### src/rtl/source_v3.sv
// Burst source: streams length words from a DEPTH-entry buffer over a valid/ready handshake.
// Optional stall counter enabled with macro SOURCE_V3_STALL_CNT_EN.
module source_v3 #(
  parameter int WIDTH = 8,
  parameter int DEPTH = 256,
  localparam int WT = $clog2(DEPTH)
) (
  input  logic             clk,
  input  logic             s_rst,
  input  logic             wr_en,
  input  logic [WT-1:0]    wr_addr,
  input  logic [WIDTH-1:0] wr_data,
  input  logic             start,
  input  logic [WT-1:0]    start_addr,
  input  logic [WT:0]      length,
  output logic             vaild,
  output logic [WIDTH-1:0] data_out,
  input  logic             ready,
  output logic             busy,
  output logic             done
`ifdef SOURCE_V3_STALL_CNT_EN
  , output logic [15:0]    stall_cnt
`endif
);

  typedef enum logic [1:0] {
    IDLE = 2'd0,
    SEND = 2'd1,
    DONE = 2'd2
  } state_t;

  localparam logic [WT-1:0] ADDR_ONE = WT'(1);
  localparam logic [WT:0]   LEN_ZERO = (WT + 1)'(0);
  localparam logic [WT:0]   LEN_ONE  = (WT + 1)'(1);

  state_t           state;
  state_t           state_nxt;
  logic [WT-1:0]    rd_addr;
  logic [WT:0]      remain;
  logic             load_first;
  logic             advance;
  logic             finish;
  logic [WIDTH-1:0] mem [DEPTH];

  // Next-state decode and datapath control strobes
  always_comb begin
    state_nxt  = state;
    load_first = 1'b0;
    advance    = 1'b0;
    finish     = 1'b0;
    case (state)
      IDLE: begin
        if (start) begin
          if (length != LEN_ZERO) begin
            load_first = 1'b1;
            state_nxt  = SEND;
          end else begin
            state_nxt  = DONE;
          end
        end else begin
          state_nxt = IDLE;
        end
      end
      SEND: begin
        if (vaild && ready) begin
          if (remain > LEN_ONE) begin
            advance = 1'b1;
          end else begin
            finish    = 1'b1;
            state_nxt = DONE;
          end
        end else begin
          state_nxt = SEND;
        end
      end
      DONE: begin
        state_nxt = IDLE;
      end
      default: begin
        state_nxt = IDLE;
      end
    endcase
  end

  // State register; busy/done are registered copies of the next-state decode
  always_ff @(posedge clk) begin
    if (s_rst) begin
      state <= IDLE;
      busy  <= 1'b0;
      done  <= 1'b0;
    end else begin
      state <= state_nxt;
      busy  <= (state_nxt != IDLE);
      done  <= (state_nxt == DONE);
    end
  end

  // Read pointer and offered word; the fetch reads mem before this edge's write lands
  always_ff @(posedge clk) begin
    if (s_rst) begin
      vaild    <= 1'b0;
      data_out <= '0;
      rd_addr  <= '0;
      remain   <= '0;
    end else if (load_first) begin
      vaild    <= 1'b1;
      data_out <= mem[start_addr];
      rd_addr  <= start_addr + ADDR_ONE;
      remain   <= length;
    end else if (advance) begin
      data_out <= mem[rd_addr];
      rd_addr  <= rd_addr + ADDR_ONE;
      remain   <= remain - LEN_ONE;
    end else if (finish) begin
      vaild <= 1'b0;
    end
  end

  // Buffer storage, fully cleared on reset
  always_ff @(posedge clk) begin
    if (s_rst) begin
      for (int i = 0; i < DEPTH; i++) begin
        mem[i] <= '0;
      end
    end else if (wr_en) begin
      mem[wr_addr] <= wr_data;
    end
  end

`ifdef SOURCE_V3_STALL_CNT_EN
  // Saturating count of cycles the destination held off an offered word
  always_ff @(posedge clk) begin
    if (s_rst) begin
      stall_cnt <= 16'h0000;
    end else if ((state == IDLE) && start) begin
      stall_cnt <= 16'h0000;
    end else if (vaild && !ready && (stall_cnt != 16'hFFFF)) begin
      stall_cnt <= stall_cnt + 16'h0001;
    end
  end
`endif

endmodule

### config.mk
export PLATFORM = ihp-sg13g2
export DESIGN_NAME = source_v3
export DESIGN_NICKNAME = d
export VERILOG_FILES = /design/src/rtl/source_v3.sv
export SDC_FILE = /design/constraint.sdc
export NUM_CORES = 2
export LEC_CHECK = 0
export BUFFER_PORTS_ARGS = -buffer_cell sg13g2_buf_2
export CAP_MARGIN = 20
export CORE_UTILIZATION = 63
export DETAILED_ROUTE_END_ITERATION = 8
export PLACE_DENSITY = 0.91
export SLEW_MARGIN = 20
export SYNTH_ARGS = -nofsm -noshare
export SYNTH_HDL_FRONTEND = slang
export SYNTH_SLANG_ARGS = --single-unit
### constraint.sdc
create_clock -name clk -period 1.76 [get_ports clk]
set_input_delay 0.352 -clock clk [delete_from_list [all_inputs] [get_ports clk]]
set_output_delay 0.352 -clock clk [all_outputs]
set_load 0.01 [all_outputs]
# After elaboration in Yosys (flattened, before gate mapping)
# Memories as Yosys holds them, arrays and structs flattened. A register that Yosys moved wholly into a read port is not among the register bits.
# Cells that the tools add are included.
# totals
reg_bits	30
ramBits	2048
input_bits	38
out_inout_bits	11
wordCells	56
mem_count	1
# classes
addsub	3
order_cmp	1
n_eq_ne	3
muxes	33
reduce_logical	8
# mem_list
name	depth	word_bits	rd	rd_clocked_by_memory_dff	write_ports	line	source
mem	256	8	2	1	256	43	logic [WIDTH-1:0] mem [DEPTH];
# op_table
cell	n
$mux 8	8
$mux 1	18
$mux 9	2
$add 8x1->8 const B	2
$gt 9x1->1 const B	1
$reduce_bool 9->1	1
$sub 9x1->9 const B	1
$mux 2	4
$reduce_or 8->1	1
$reduce_bool 2->1	3
$pmux 2 s2	1
$eq 2x1->1 const B	1
$eq 2x2->1 const B	1
$logic_not 2->1	1
$ne 2x2->1 const B	1
$reduce_and 2->1	1
$logic_and 1x1->1	1

# Logic depth before layout (Yosys ltp)
# logic_depth
depth_word	8
mapped_depth	12
mapped_depth_nobuf	8

# Least setup slack after synthesis
# No wires, ideal clock.
# synth_timing
path_type	input -> register
from	input port start_addr[2]
to	register data_out[3]
setup_time_ns	0.127
arrival_time_ns	1.458
required_time_ns	1.633
setup_slack_ns	0.176
path_stages	11
n_path_buf	5
path_cell_list	buf_16 > buf_16 > buf_16 > buf_8 > buf_8 > mux4_1 > a221oi_1 > o21ai_1 > and3_1 > nor4_2 > a21oi_2
# synth_between
elab_chain_cells	2
# synth_rtl
item	line	source
from (decl)	14	input logic [WT-1:0] start_addr,
$mem_v2 256x8	-	
$mux 8	105	end else if (load_first) begin
to (signal assigned)	107	data_out <= mem[start_addr];
to (signal assigned)	111	data_out <= mem[rd_addr];
to (decl)	17	output logic [WIDTH-1:0] data_out,
# Every way passes these cells.
# A chain may end at the register's enable or synchronous reset.

==> Implementation_results.wiki <==
{| class="wikitable"
! Metric !! Value
|-
| Cell area after technology mapping || 233200 um2
|-
| Final number of hold-violating endpoints || 0
|-
| Logic depth of the worst path, buffers included || 13
|-
| Clock period minus final worst setup slack || 2.608 ns
|-
| Cell count of the worst reg-to-reg path || 13
|-
| Per-cell via count in the routed design || 9.513
|-
| Post-synth top cells || sg13g2_dfrbpq_1 (2085), sg13g2_mux2_1 (1908), sg13g2_nor2b_1 (1818), sg13g2_mux4_1 (1007), sg13g2_nand2_1 (983)
|-
| Detailed-route DRC error count || 147
|-
| Violations in the final reports || design-rule violations, max-fanout violations, negative setup slack
|-
| Standard cell core area || 367500 um2
|-
| Average wire per standard cell || 68.57 um
|-
| I/O pin total || 49
|-
| Net count reported at finish || 14700
|-
| Overall Global Routing Usage || 0.2725
|-
| Switch Pwr || 25.17 mW
|-
| Share of power burned in combinational logic || 0.103
|-
| Horizontal extent of the die || 643.4 um
|-
| Root Buffer Master || sg13g2_buf_16
|-
| Main combinational cell family by area after synthesis || multiplexers
|-
| Initial Utilization || 0.6345
|-
| Final core area utilization || 0.7651
|-
| Max-slew violations || 0
|-
| First DRT Iteration DRCs || 28580
|-
| Slowest stage cell on the critical path || sg13g2_a221oi_1
|-
| Number of buffers added by the clock tree synthesis step || 342
|-
| Biggest area consumer among synthesized cells || sg13g2_dfrbpq_1
|-
| Max-cap viol count || 0
|-
| Number of global-route vias before repair || 119100
|-
| Worst setup SP type || flop
|-
| Share of the cycle needed by the critical path after routing || 1.482
|-
| Compound-Gate Fraction of Synth Area || 0.03762
|-
| Cell Int Power || 99.68 mW
|-
| Switching share of power || 0.2016
|-
| Number of antenna violations at the first check in global routing || 7
|-
| Pin count of the biggest net entering global routing || 17
|-
| Critical path's top delay family || simple AND/OR/NAND/NOR gates
|-
| Clk sinks || 2085
|-
| Die area || 414000 um2
|-
| Final Total Pwr || 124.9 mW
|-
| Detail Placement HPWL || 561.4 mm
|-
| Share of cells above drive strength 1 || 0.1309
|-
| Buffers & Inverters on Critical Path || 5
|-
| RSZ-0062 raised after global routing || yes
|-
| Number of nets still failing antenna checks after routing || 0
|-
| Insertion delay to the later sink of the worst-skew pair || 0.56 ns
|-
| Final setup fails || 30
|-
| Worst slew margin relative to its limit || 0.7771
|-
| Standard-cell rows || 160
|-
| Max H-tree Level || 6
|-
| Number of different library cells in the post-synthesis netlist || 40
|-
| Leak || 8215 nW
|-
| Portion of total power attributed to the clock network || 0.381
|-
| Die Height || 643.4 um
|-
| Area share of and/or/nand/nor cells after synthesis || 0.1314
|-
| Weighted congestion at the end of routability-driven global placement || 0.7151
|-
| Max Buffers Root-to-Sink || 4
|-
| Tap cell count || 0
|-
| TritonCTS clock tree || done
|-
| Flop pwr share || 0.516
|-
| Critical path data arrival time || 2.98 ns
|-
| Upper clock frequency limit || 383.4 MHz
|-
| Per-instance average area after synthesis || 21.60 um2
|-
| Area share of xor/xnor cells in the synthesized design || 0.0009959
|-
| Pins over their fanout limit || 3
|-
| Worst hold path class || primary input to flop
|-
| DR vias || 139700
|-
| Port Buffer Count || 48
|-
| First-pass DRT Iterations || 9
|-
| Portion of synthesized cell area occupied by the leading cell type || 0.4380
|-
| Final worst-path setup slack || -0.8479 ns
|-
| Largest cells by area after synthesis || sg13g2_dfrbpq_1 (44%), sg13g2_mux4_1 (16%), sg13g2_mux2_1 (15%)
|-
| P per Cell Area || 444.0 nW/um2
|-
| Total congestion overflow || 0
|-
| Worst Path Max Fanout || 6
|-
| Peak supply drop || 24.64 mV
|-
| Yosys reg bits || 2085
|-
| Cell-by-cell listing of the critical path || buf_16 > buf_1 > buf_4 > mux4_1 > nand2b_1 > nand4_1 > buf_4 > nand3_1 > nand4_1 > a221oi_1 > buf_2 > nand4_1 > a21oi_2
|-
| Share of the yosys chip area belonging to registers || 0.4380
|-
| Global-route wire length before repair || 1233 mm
|-
| Result of the run || finished with violations
|-
| CP Capture Type || flop
|-
| Fillers || 11100
|-
| Number of instances in the synthesized netlist || 10790
|-
| Clock input transition at the sequential cells of the worst setup and hold paths || 0.03 ns
|-
| Signed area change from the synthesized netlist to the final layout || 20.59%
|-
| Worst Hold Path Cells || 3
|-
| Multiplexer share of the synthesized area || 0.3130
|-
| Cell with the most instances after synthesis || sg13g2_dfrbpq_1
|-
| Data required time of the critical path || 2.13 ns
|-
| Setup skew after layout || 0.06401 ns
|-
| Slew at the pin with the worst max-slew slack || 0.5590 ns
|-
| Sum of routed wire length over all layers || 1007 mm
|-
| Worst setup slack after placement || -1.180 ns
|-
| Crit Path Category || flop to flop
|-
| Slowest cell delay on critical path || 0.34 ns
|-
| Cell repeated most along the worst path || sg13g2_nand4_1
|-
| Number of warnings printed during yosys synthesis || 1
|-
| Top flip-flop cell by instance count after synthesis || sg13g2_dfrbpq_1
|}
-- cell usage in the layout (no fill, tap or decap), drive strengths merged, types with 21 or more instances in the layout --
master,synthesis,final
buf,1322,3116
tiehi,1,2085
dfrbpq,2085,2085
mux2,1908,1908
nor2b,1819,1819
mux4,1007,1007
nand2,989,989
o21ai,484,484
a22oi,204,204
nor2,162,162
nand2b,153,153
a21oi,114,114
nand3,107,107
and2,77,77
nor3,74,74
nand4,66,66
a221oi,60,60
nor4,44,44
inv,24,24
or2,21,21
-- cell type report --
| cell class | instances | area [um2] | share of cell area |
|---|---|---|---|
| Antenna cell | 9 | 48.99 | 0.0001742 |
| Tie cell | 2085 | 15130 | 0.05381 |
| Multi-Input combinational cell | 7362 | 113000 | 0.4020 |
| Timing Repair Buffer | 2760 | 34480 | 0.1226 |
| Sequential cell | 2085 | 102100 | 0.3632 |
| Clock buffer | 358 | 16220 | 0.05767 |
| Inverter | 24 | 145.2 | 0.0005162 |
-- worst paths after layout --
path | slack, ns | start | end
setup / recovery | -0.85 | flop | data_out[4]
hold / removal | 0.15 | wr_data[3] | mem[161][3]
setup reg to reg | -0.85 | flop | data_out[4]
hold reg to reg | 0.33 | mem[193][1] | mem[193][1]
-- through the flow --
step                TNS (ns)  hold WS [ns]  std cells  cell area [um2]
floorplan                  0        0.2778      12880           248300
global placement      -19.44        0.2879      14270           262800
detailed placement    -39.59        0.2981      14280           262900
CTS                   -2.292       0.03204      14650           280300
global route          -6.036       0.04184      14680           281200
finish                -8.268        0.1519      14680           281200
-- repair_timing --
item                                   CTS  global route
pin swaps                               69            62
resized for setup                      158            82
setup endpoints to repair                8            23
endpoints found under the hold margin    2             0
setup buffers                           12            26
hold buffers                             2             0
-- layer usage --
metal	share of wire	routed length, um	vias to the layer above	GRT usage
Metal5	0.051	51050	-	0.01539
Metal4	0.29	288800	6133	0.1699
Metal3	0.32	321700	22860	0.3493
Metal2	0.34	345300	63760	0.5921
Metal1	-	-	46940	-
-- state kept, by name, summed over array words and instances (netlist names), named ones only --
signal and cells:
done 1, vaild 1, busy 1, remain 9, mem 2048, state 1, rd_addr 8, data_out 8
-- worst register-to-register path, delay by kind of cell, from the launching register on --
kind | cells | stage delay (ns)
muxes | 1 | 0.32
DFF | 1 | 0.22
buffers and inverters | 5 | 0.72
AOI/OAI and AO/OA | 2 | 0.50
and+or+nand+nor | 5 | 0.72
-- cells by family after synthesis --
kind of cell           after synthesis
other                                1
AND/OR/NAND/NOR                   3550
AO/OA/AOI/OAI                      881
flip-flops                        2085
buffers and inverters             1346
multiplexers                      2915
XOR/XNOR                            16
-- power groups by stage --
stage / registers [mW] / logic (mW) / clock network [mW]
final: 64.4 / 12.8 / 47.6
after global routing: 64.4 / 12.5 / 48.0
after CTS: 64.5 / 11.1 / 45.2
after detailed placement: 65.0 / 10.6 / 0
after global placement: 65.0 / 10.3 / 0
after floorplan: 64.9 / 7.23 / 0
Power figures use the tool's default switching activity.
